### config.mk
export PLATFORM = ihp-sg13g2
export DESIGN_NAME = ll_pkt_writer
export DESIGN_NICKNAME = d
export VERILOG_FILES = /design/src/rtl/ll_pkg.sv /design/src/rtl/ll_pkt_writer.sv
export SDC_FILE = /design/constraint.sdc
export NUM_CORES = 1
export LEC_CHECK = 0
export BUFFER_PORTS_ARGS = -buffer_cell sg13g2_buf_1
export CORE_MARGIN = 30
export CORE_UTILIZATION = 59
export CTS_CLUSTER_DIAMETER = 100
export DETAILED_ROUTE_END_ITERATION = 6
export GPL_TIMING_DRIVEN = 0
export HOLD_SLACK_MARGIN = 0.05
export PLACE_DENSITY = 0.83
export SETUP_SLACK_MARGIN = 0.2
export SKIP_LAST_GASP = 1
export SLEW_MARGIN = 10
export SYNTH_ARGS = -nofsm -noshare
export SYNTH_HDL_FRONTEND = slang
export SYNTH_SLANG_ARGS = --single-unit
### constraint.sdc
create_clock -name clk -period 1.8 [get_ports clk]
set_input_delay 0.36 -clock clk [delete_from_list [all_inputs] [get_ports clk]]
set_output_delay 0.36 -clock clk [all_outputs]
set_load 0.05 [all_outputs]
### src/rtl/ll_pkg.sv
// Shared types and helpers for the link-list packet writer.
package ll_pkg;

    // Packet writer FSM states
    typedef enum logic [2:0] {
        ST_IDLE,
        ST_ALLOC_REQ,
        ST_ALLOC_WAIT,
        ST_LINK_WR,
        ST_TERM_WR,
        ST_ENQ
    } state_t;

    // Stop-page marker: only the MSB of a dw-bit link value is set
    function automatic logic [31:0] stop_page(input int unsigned dw);
        return 32'(1) << (dw - 1);
    endfunction

    // Normal link value: page number with the stop MSB forced to 0
    function automatic logic [31:0] link_val(input int unsigned dw, input logic [31:0] page);
        return page & ~(32'(1) << (dw - 1));
    endfunction

endpackage

### src/rtl/ll_pkt_writer.sv
// Ingress packet builder: allocates pages for a descriptor, chains them with
// link writes ending in the stop page, then enqueues the head page.
// Optional counters are built when LL_PKT_STATS_EN is defined.
module ll_pkt_writer
    import ll_pkg::*;
#(
    parameter int unsigned lpsz  = 8,
    parameter int unsigned lpdsz = lpsz + 1,
    parameter int unsigned lenw  = 6
) (
    input  logic              clk,
    input  logic              reset,
    input  logic              pkt_srdy,
    output logic              pkt_drdy,
    input  logic [lenw-1:0]   pkt_len,
    output logic              par_srdy,
    input  logic              par_drdy,
    input  logic              parr_srdy,
    output logic              parr_drdy,
    input  logic [lpsz-1:0]   parr_page,
    output logic              lnp_srdy,
    input  logic              lnp_drdy,
    output logic [lpsz-1:0]   lnp_pnum,
    output logic [lpdsz-1:0]  lnp_pdata,
    output logic              op_srdy,
    input  logic              op_drdy,
    output logic [lpsz-1:0]   op_page
`ifdef LL_PKT_STATS_EN
    ,
    output logic [31:0]       stat_pkts,
    output logic [31:0]       stat_pages,
    output logic [15:0]       stat_drop
`endif
);

    localparam logic [lpdsz-1:0] STOP_PAGE = lpdsz'(stop_page(lpdsz));

    state_t            state, state_nxt;
    logic [lenw-1:0]   rem, rem_nxt;
    logic              first, first_nxt;
    logic [lpsz-1:0]   head, head_nxt;
    logic [lpsz-1:0]   prev, prev_nxt;
    logic [lpsz-1:0]   lnp_pnum_nxt;
    logic [lpdsz-1:0]  lnp_pdata_nxt;
    logic [lpsz-1:0]   op_page_nxt;

    logic pkt_xfer, par_xfer, parr_xfer, lnp_xfer, op_xfer;

    assign pkt_xfer  = pkt_srdy  & pkt_drdy;
    assign par_xfer  = par_srdy  & par_drdy;
    assign parr_xfer = parr_srdy & parr_drdy;
    assign lnp_xfer  = lnp_srdy  & lnp_drdy;
    assign op_xfer   = op_srdy   & op_drdy;

    // Next-state and next-datapath decode
    always_comb begin
        state_nxt     = state;
        rem_nxt       = rem;
        first_nxt     = first;
        head_nxt      = head;
        prev_nxt      = prev;
        lnp_pnum_nxt  = lnp_pnum;
        lnp_pdata_nxt = lnp_pdata;
        op_page_nxt   = op_page;

        case (state)
            ST_IDLE: begin
                if (pkt_xfer && (pkt_len != '0)) begin
                    rem_nxt   = pkt_len;
                    first_nxt = 1'b1;
                    state_nxt = ST_ALLOC_REQ;
                end
            end
            ST_ALLOC_REQ: begin
                if (par_xfer) begin
                    state_nxt = ST_ALLOC_WAIT;
                end
            end
            ST_ALLOC_WAIT: begin
                if (parr_xfer) begin
                    if (rem != '0) begin
                        rem_nxt = rem - lenw'(1);
                    end
                    prev_nxt = parr_page;
                    if (first) begin
                        head_nxt  = parr_page;
                        first_nxt = 1'b0;
                        if (rem == lenw'(1)) begin
                            lnp_pnum_nxt  = parr_page;
                            lnp_pdata_nxt = STOP_PAGE;
                            state_nxt     = ST_TERM_WR;
                        end else begin
                            state_nxt = ST_ALLOC_REQ;
                        end
                    end else begin
                        lnp_pnum_nxt  = prev;
                        lnp_pdata_nxt = lpdsz'(link_val(lpdsz, 32'(parr_page)));
                        state_nxt     = ST_LINK_WR;
                    end
                end
            end
            ST_LINK_WR: begin
                if (lnp_xfer) begin
                    if (rem == '0) begin
                        lnp_pnum_nxt  = prev;
                        lnp_pdata_nxt = STOP_PAGE;
                        state_nxt     = ST_TERM_WR;
                    end else begin
                        state_nxt = ST_ALLOC_REQ;
                    end
                end
            end
            ST_TERM_WR: begin
                if (lnp_xfer) begin
                    op_page_nxt = head;
                    state_nxt   = ST_ENQ;
                end
            end
            ST_ENQ: begin
                if (op_xfer) begin
                    state_nxt = ST_IDLE;
                end
            end
            default: begin
                state_nxt = ST_IDLE;
            end
        endcase
    end

    // State, datapath and registered handshake outputs
    always_ff @(posedge clk or negedge reset) begin
        if (!reset) begin
            state     <= ST_IDLE;
            rem       <= '0;
            first     <= 1'b0;
            head      <= '0;
            prev      <= '0;
            lnp_pnum  <= '0;
            lnp_pdata <= '0;
            op_page   <= '0;
            pkt_drdy  <= 1'b0;
            par_srdy  <= 1'b0;
            parr_drdy <= 1'b0;
            lnp_srdy  <= 1'b0;
            op_srdy   <= 1'b0;
        end else begin
            state     <= state_nxt;
            rem       <= rem_nxt;
            first     <= first_nxt;
            head      <= head_nxt;
            prev      <= prev_nxt;
            lnp_pnum  <= lnp_pnum_nxt;
            lnp_pdata <= lnp_pdata_nxt;
            op_page   <= op_page_nxt;
            pkt_drdy  <= (state_nxt == ST_IDLE);
            par_srdy  <= (state_nxt == ST_ALLOC_REQ);
            parr_drdy <= (state_nxt == ST_ALLOC_WAIT);
            lnp_srdy  <= (state_nxt == ST_LINK_WR) || (state_nxt == ST_TERM_WR);
            op_srdy   <= (state_nxt == ST_ENQ);
        end
    end

`ifdef LL_PKT_STATS_EN
    // Free-running packet, page and dropped-descriptor counters
    always_ff @(posedge clk or negedge reset) begin
        if (!reset) begin
            stat_pkts  <= '0;
            stat_pages <= '0;
            stat_drop  <= '0;
        end else begin
            if (op_xfer) begin
                stat_pkts <= stat_pkts + 32'd1;
            end
            if (parr_xfer) begin
                stat_pages <= stat_pages + 32'd1;
            end
            if ((state == ST_IDLE) && pkt_xfer && (pkt_len == '0)) begin
                stat_drop <= stat_drop + 16'd1;
            end
        end
    end
`endif

endmodule

Word level (Yosys, flattened, before mapping):

Cells that the tools add are included.
Widths: inputs -> output; s select.

* bits in registers: 56
* input bits: 21
* output and inout bits: 30
* word-level logic and storage cells: 80

* add/sub/neg operators: 1
* eq/ne operators: 17
* muxes and demuxes: 29
* bitwise gates (word level): 5
* reduce and logical (&&, ||, !) cells: 15

Operator list (number)
* $mux 9: 5
* $mux 8: 5
* $mux 3: 9
* $mux 6: 3
* $pmux 3 s6: 1
* $pmux 9 s2: 1
* $pmux 8 s2: 1
* $eq 3x2->1 const B: 4
* $eq 3x3->1 const B: 4
* $pmux 6 s2: 1
* $reduce_bool 6->1: 2
* $ne 2x2->1 const B: 5
* $eq 3x1->1 const B: 2
* $eq 6x1->1 const B: 1
* $logic_not 3->1: 2
* $logic_not 6->1: 1
* $reduce_and 3->1: 2
* $sub 6x1->6 const B: 1
* $and 1x1->1: 5
* $reduce_and 5->1: 1
* $reduce_and 2->1: 2
* $reduce_and 4->1: 1
* $reduce_bool 2->1: 2
* $ne 3x3->1 const B: 1
* 4 further kinds: 5

Logic depth before layout (Yosys ltp):

* word-level depth: 7
* depth in mapped cells: 8
* depth with buffers taken out: 6

Worst setup path before layout:

Ideal clock, no wire load.

* path kind: flip-flop to flip-flop
* from: register lnp_srdy
* to: register lnp_srdy
* setup time: 0.119 ns
* data arrival time: 1.112 ns
* data required time: 1.681 ns
* path slack: 0.568 ns
* stages on the path, launching flop included: 6
* path buffers: 0
* clock period less this slack: 1.232 ns
* cells stage by stage: dfrbpq_1 nand2_1 nor3_2 a21oi_1 and4_1 mux2_1

* word-level cells in the longest chain between the ends: 5
* elaborated cells between the ends (all ways): 7
* classes of those cells: 2 x eq/ne; 3 x mux; 1 x bitwise; 1 x reduce/logical

Ends and longest elaborated chain
* start: declaration: RTL line ll_pkt_writer.sv:21 `output logic lnp_srdy,`
* start signal: assignment: RTL line ll_pkt_writer.sv:158 `lnp_srdy <= (state_nxt == ST_LINK_WR) || (state_nxt == ST_TERM_WR);`
* $and 1x1->1 *: RTL line ll_pkt_writer.sv:52 `assign lnp_xfer = lnp_srdy & lnp_drdy;`
* $mux 3 (on tied branches): RTL line ll_pkt_writer.sv:114, ll_pkt_writer.sv:103
* $pmux 3 s6 *: RTL line ll_pkt_writer.sv:66 `case (state)`
* $eq 3x2->1 or $eq 3x3->1 (tied branches): RTL line ll_pkt_writer.sv:158
* $logic_or 1x1->1 *: RTL line ll_pkt_writer.sv:158

Mark *: on every way between the ends. The rest lies on a longest branch, timed or not.
A chain may end at the register's enable or synchronous reset.

Final worst setup path:

* from: register state[0]
* to: register lnp_pnum[6]

* word-level cells in the longest chain between the ends: 3
* elaborated cells between the ends (all ways): 9
* classes of those cells: 6 x eq/ne; 1 x mux; 2 x reduce/logical

Ends and longest elaborated chain
* start: declaration: RTL line ll_pkt_writer.sv:38 `state_t state, state_nxt;`
* start signal: assignment: RTL line ll_pkt_writer.sv:147 `state <= state_nxt;`
* $eq 3x2->1: RTL line ll_pkt_writer.sv:66
* $ne 3x3->1 (no line), or another cell as far along
* $reduce_and 5->1 (no line)
* end signal: assignment: RTL line ll_pkt_writer.sv:152 `lnp_pnum <= lnp_pnum_nxt;`
* end: declaration: RTL line ll_pkt_writer.sv:23 `output logic [lpsz-1:0] lnp_pnum,`

Several ways; a longest one is shown, not always the timed one.

==> run_results.csv <==
group,metric,value,unit
logic_synthesis,synthDistinctLibCells,29,
setup_path,cp.required,1.92,ns
finish,n_antenna_cell,0,
clock_network,clock_latency,0.23,ns
routing,wl_metal4,285,µm
power_and_ir_drop,clockPowerShare,11.9,%
setup_path,path_max_fanout,8,
global_routing,first_global_vias,1918,
clock_network,clock-sinks,56,
logic_synthesis,yosys_most_used_dff,"dfrbpq_1",
power_and_ir_drop,ir_worst_vdd,3.98,mV
timing,fin_crit_sh,85.1,%
logic_synthesis,synth_warnings,1,
finish,fill_cells,341,
power_and_ir_drop,power.density,687,nW/µm²
finish,ff_latch_area,2740,µm²
routing,routed_via_density,6.29,
clock_network,clk_pin_slew_worst_paths,0.05,ns
outcome,status,"finished, final reports clean",
routing,vias,1849,
timing,period_minus_slack,1.53,ns
power_and_ir_drop,leakage,0.180,µW
finish,final_nets,317,
timing,tightest_slew,0.325,ns
setup_path,cp-start-kind,"flop",
clock_network,cts_buffer_depth,2,
power_and_ir_drop,p_sw_share,24.2,%
finish,multi_input_area,1690,µm²
global_routing,grt_start_max_net_pins,9,
timing,hold_viol,0,
floorplanning,n_tap_cell,0,
logic_synthesis,synth-seq-cells,56,
worst_hold_path,hold_class,"flop to flop",
logic_synthesis,synth_xor_area_share,0,%
logic_synthesis,synth-simple-area-share,12.1,%
logic_synthesis,synth_comb_area_leader,"multiplexers",
logic_synthesis,synthTopCellsByArea,"dfrbpq_1 59%, mux2_1 16%, a21o_1 2.7%",
setup_path,crit_arrival,1.65,ns
logic_synthesis,muxShareOfSynthArea,16.0,%
routing,first_pass_iters,4,
global_routing,grt-ovfl-total,0,
timing,setup_viol,0,
logic_synthesis,yosys.area.top_type,"dfrbpq_1",
finish,drive_gt1_share,8.16,%
floorplanning,num_rows,23,
routing,ant_nets,0,
floorplanning,die_x,149,µm
global_routing,track_usage,5.48,%
clock_network,cts_tree,"done",
routing,wirelength_metal2,4.62,mm
logic_synthesis,yosysMostFrequentCell,"dfrbpq_1",
place,gp_congestion,0.510,
place,portBuffers,50,
floorplanning,core_area,7680,µm²
logic_synthesis,synthCells,212,
logic_synthesis,synth_nets,233,
routing,drt_iter0_drc,153,
routing,highest_layer,"Metal4",
finish,final_core_util,69.2,%
clock_network,htreeDepth,3,
power_and_ir_drop,intPower,2760,µW
timing,rsz0062_at_grt,"no",
power_and_ir_drop,p_sw,884,µW
clock_network,root_buffer,"buf_4",
power_and_ir_drop,power_frac_seq,62.6,%
global_routing,grt_pass1_wl,13.2,mm
routing,wire_per_inst,30.0,µm
logic_synthesis,syn_area_per_cell,21.9,µm²
timing,clock_skew,0.00448,ns
routing,drt_wl_total,8.81,mm
setup_path,critPathKind,"flop to flop",
timing,drv_fanout,0,
setup_path,cp-end-kind,"flop",
floorplanning,dieHeight,149,µm
timing,drv_slew,0,
clock_network,postCtsHoldBufs,0,
floorplanning,start_util,60.4,%
timing,whs,0.294,ns
power_and_ir_drop,combPwrFrac,25.5,%
logic_synthesis,yosysSeqAreaShare,59.1,%
floorplanning,die_area,22100,µm²
logic_synthesis,synthTopCellsByCount,"56 x dfrbpq_1, 41 x mux2_1, 14 x o21ai_1",
logic_synthesis,synthesis.area,4640,µm²
floorplanning,io_pins,51,
finish,areaGrowthSynthToFinish,14.5,%
routing,drc_errors,0,
run,cap_violations,0,
timing,clock.fmax,653,MHz
global_routing,antenna_found_initial,0,
timing,slew_headroom,87.1,%
clock_network,numCtsBuffers,9,
logic_synthesis,synth_compound_area_share,8.33,%
routing,dr_wl_metal3,3.91,mm
place,hpwlAfterDp,6.83,mm
logic_synthesis,synth_top_area_share,59.1,%
==> cell type report <==
class                   instances  area share, %
repair buffers                 73           10.2
clock buffers                   9           2.46
inverters                       9          0.922
multi-input cells             138           31.9
flip-flops and latches         56           51.7
plain buffers                   9           2.90
==> cell usage in the layout (no fill, tap or decap) <==
cell type / netlist / routed
nand4_1: 2 / 2
nor2b_1: 3 / 3
and4_1: 1 / 1
nand2b_1: 2 / 2
or3_1: 1 / 1
a21oi_1: 11 / 11
nand3b_1: 2 / 2
nor2_1: 9 / 9
nor3_2: 1 / 1
nor4_1: 2 / 2
buf_1: 2 / 72
inv_1: 9 / 9
nor2_2: 2 / 2
a21o_1: 10 / 10
or4_1: 1 / 1
a22oi_1: 3 / 3
dfrbpq_1: 56 / 56
buf_4: 2 / 12
nand2_1: 9 / 9
nand3_1: 5 / 5
mux2_1: 41 / 41
nor3_1: 5 / 5
o21ai_1: 14 / 14
buf_2: 2 / 4
buf_8: 2 / 2
buf_16: 1 / 1
and4_2: 1 / 1
and2_1: 12 / 12
nor4_2: 1 / 1
==> sequential cells by signal, indices dropped and copies added, names as in the netlist, 3 cells and up <==
signal	flops
op_page	8
head	8
rem	6
prev	8
lnp_pdata	9
state	3
lnp_pnum	8
==> worst max-delay path, cell delays in order (launching register included) <==
cell	delay [ns]
dfrbpq_1	0.19
buf_8	0.07
buf_2	0.11
nor2_2	0.09
and4_2	0.21
buf_1	0.10
a22oi_1	0.08
buf_4	0.14
buf_16	0.09
buf_1	0.16
mux2_1	0.17
==> through the flow <==
step                setup WS, ns  total power, µW  TNS (ns)  instance area, µm²  std cells
floorplan                  0.568             2980         0                4640        212
global placement          -0.118             3170     -6.13                5000        262
detailed placement        0.0244             3230         0                5130        280
CTS                        0.238             3650         0                5270        289
global route               0.191             3800         0                5310        294
finish                     0.267             3650         0                5310        294
==> cells by family (layout without fill, tap and decap cells) <==
group,count (synthesis),after routing
AND/OR/NAND/NOR,59,59
flip-flops,56,56
multiplexers,41,41
buffers and inverters,18,100
AO/OA/AOI/OAI,38,38
==> power by group through the flow <==
stage	logic, µW	registers, µW	clock network (µW)
3_3_place_gp	874	2300	0
4_1_cts	928	2280	444
6_report	931	2280	434
3_5_place_dp	917	2310	0
5_1_grt	1010	2300	481
2_1_floorplan	566	2410	0
==> path summary, 6_finish.rpt <==
path | start | to | slack [ns] | depth (start not counted)
setup / recovery | state[0]$_DFF_PN0_ | lnp_pnum[6]$_DFFE_PN0P_ | 0.27 | 10
hold / removal | lnp_pdata[8]$_DFFE_PN0P_ | lnp_pdata[8]$_DFFE_PN0P_ | 0.29 | 2
setup reg to reg | state[0]$_DFF_PN0_ | lnp_pnum[6]$_DFFE_PN0P_ | 0.27 | 10
hold reg to reg | lnp_pdata[8]$_DFFE_PN0P_ | lnp_pdata[8]$_DFFE_PN0P_ | 0.29 | 2
max in group asynchronous | reset | lnp_pdata[7]$_DFFE_PN0P_ | 0.75 | 4
min in group asynchronous | reset | parr_drdy$_DFF_PN0_ | 0.48 | 2
==> layer usage <==
layer,GRT usage [%],vias to the layer above
Metal1,-,957
Metal2,14.1,831
Metal3,8.42,61
Metal4,0.0412,0
Metal5,0,-
==> timing repair <==
action	in CTS	in global routing
gates resized for setup	4	0
setup buffers	0	5
pin swaps	0	4
endpoints found under the setup margin	5	6
Power figures use the tool's default switching activity.
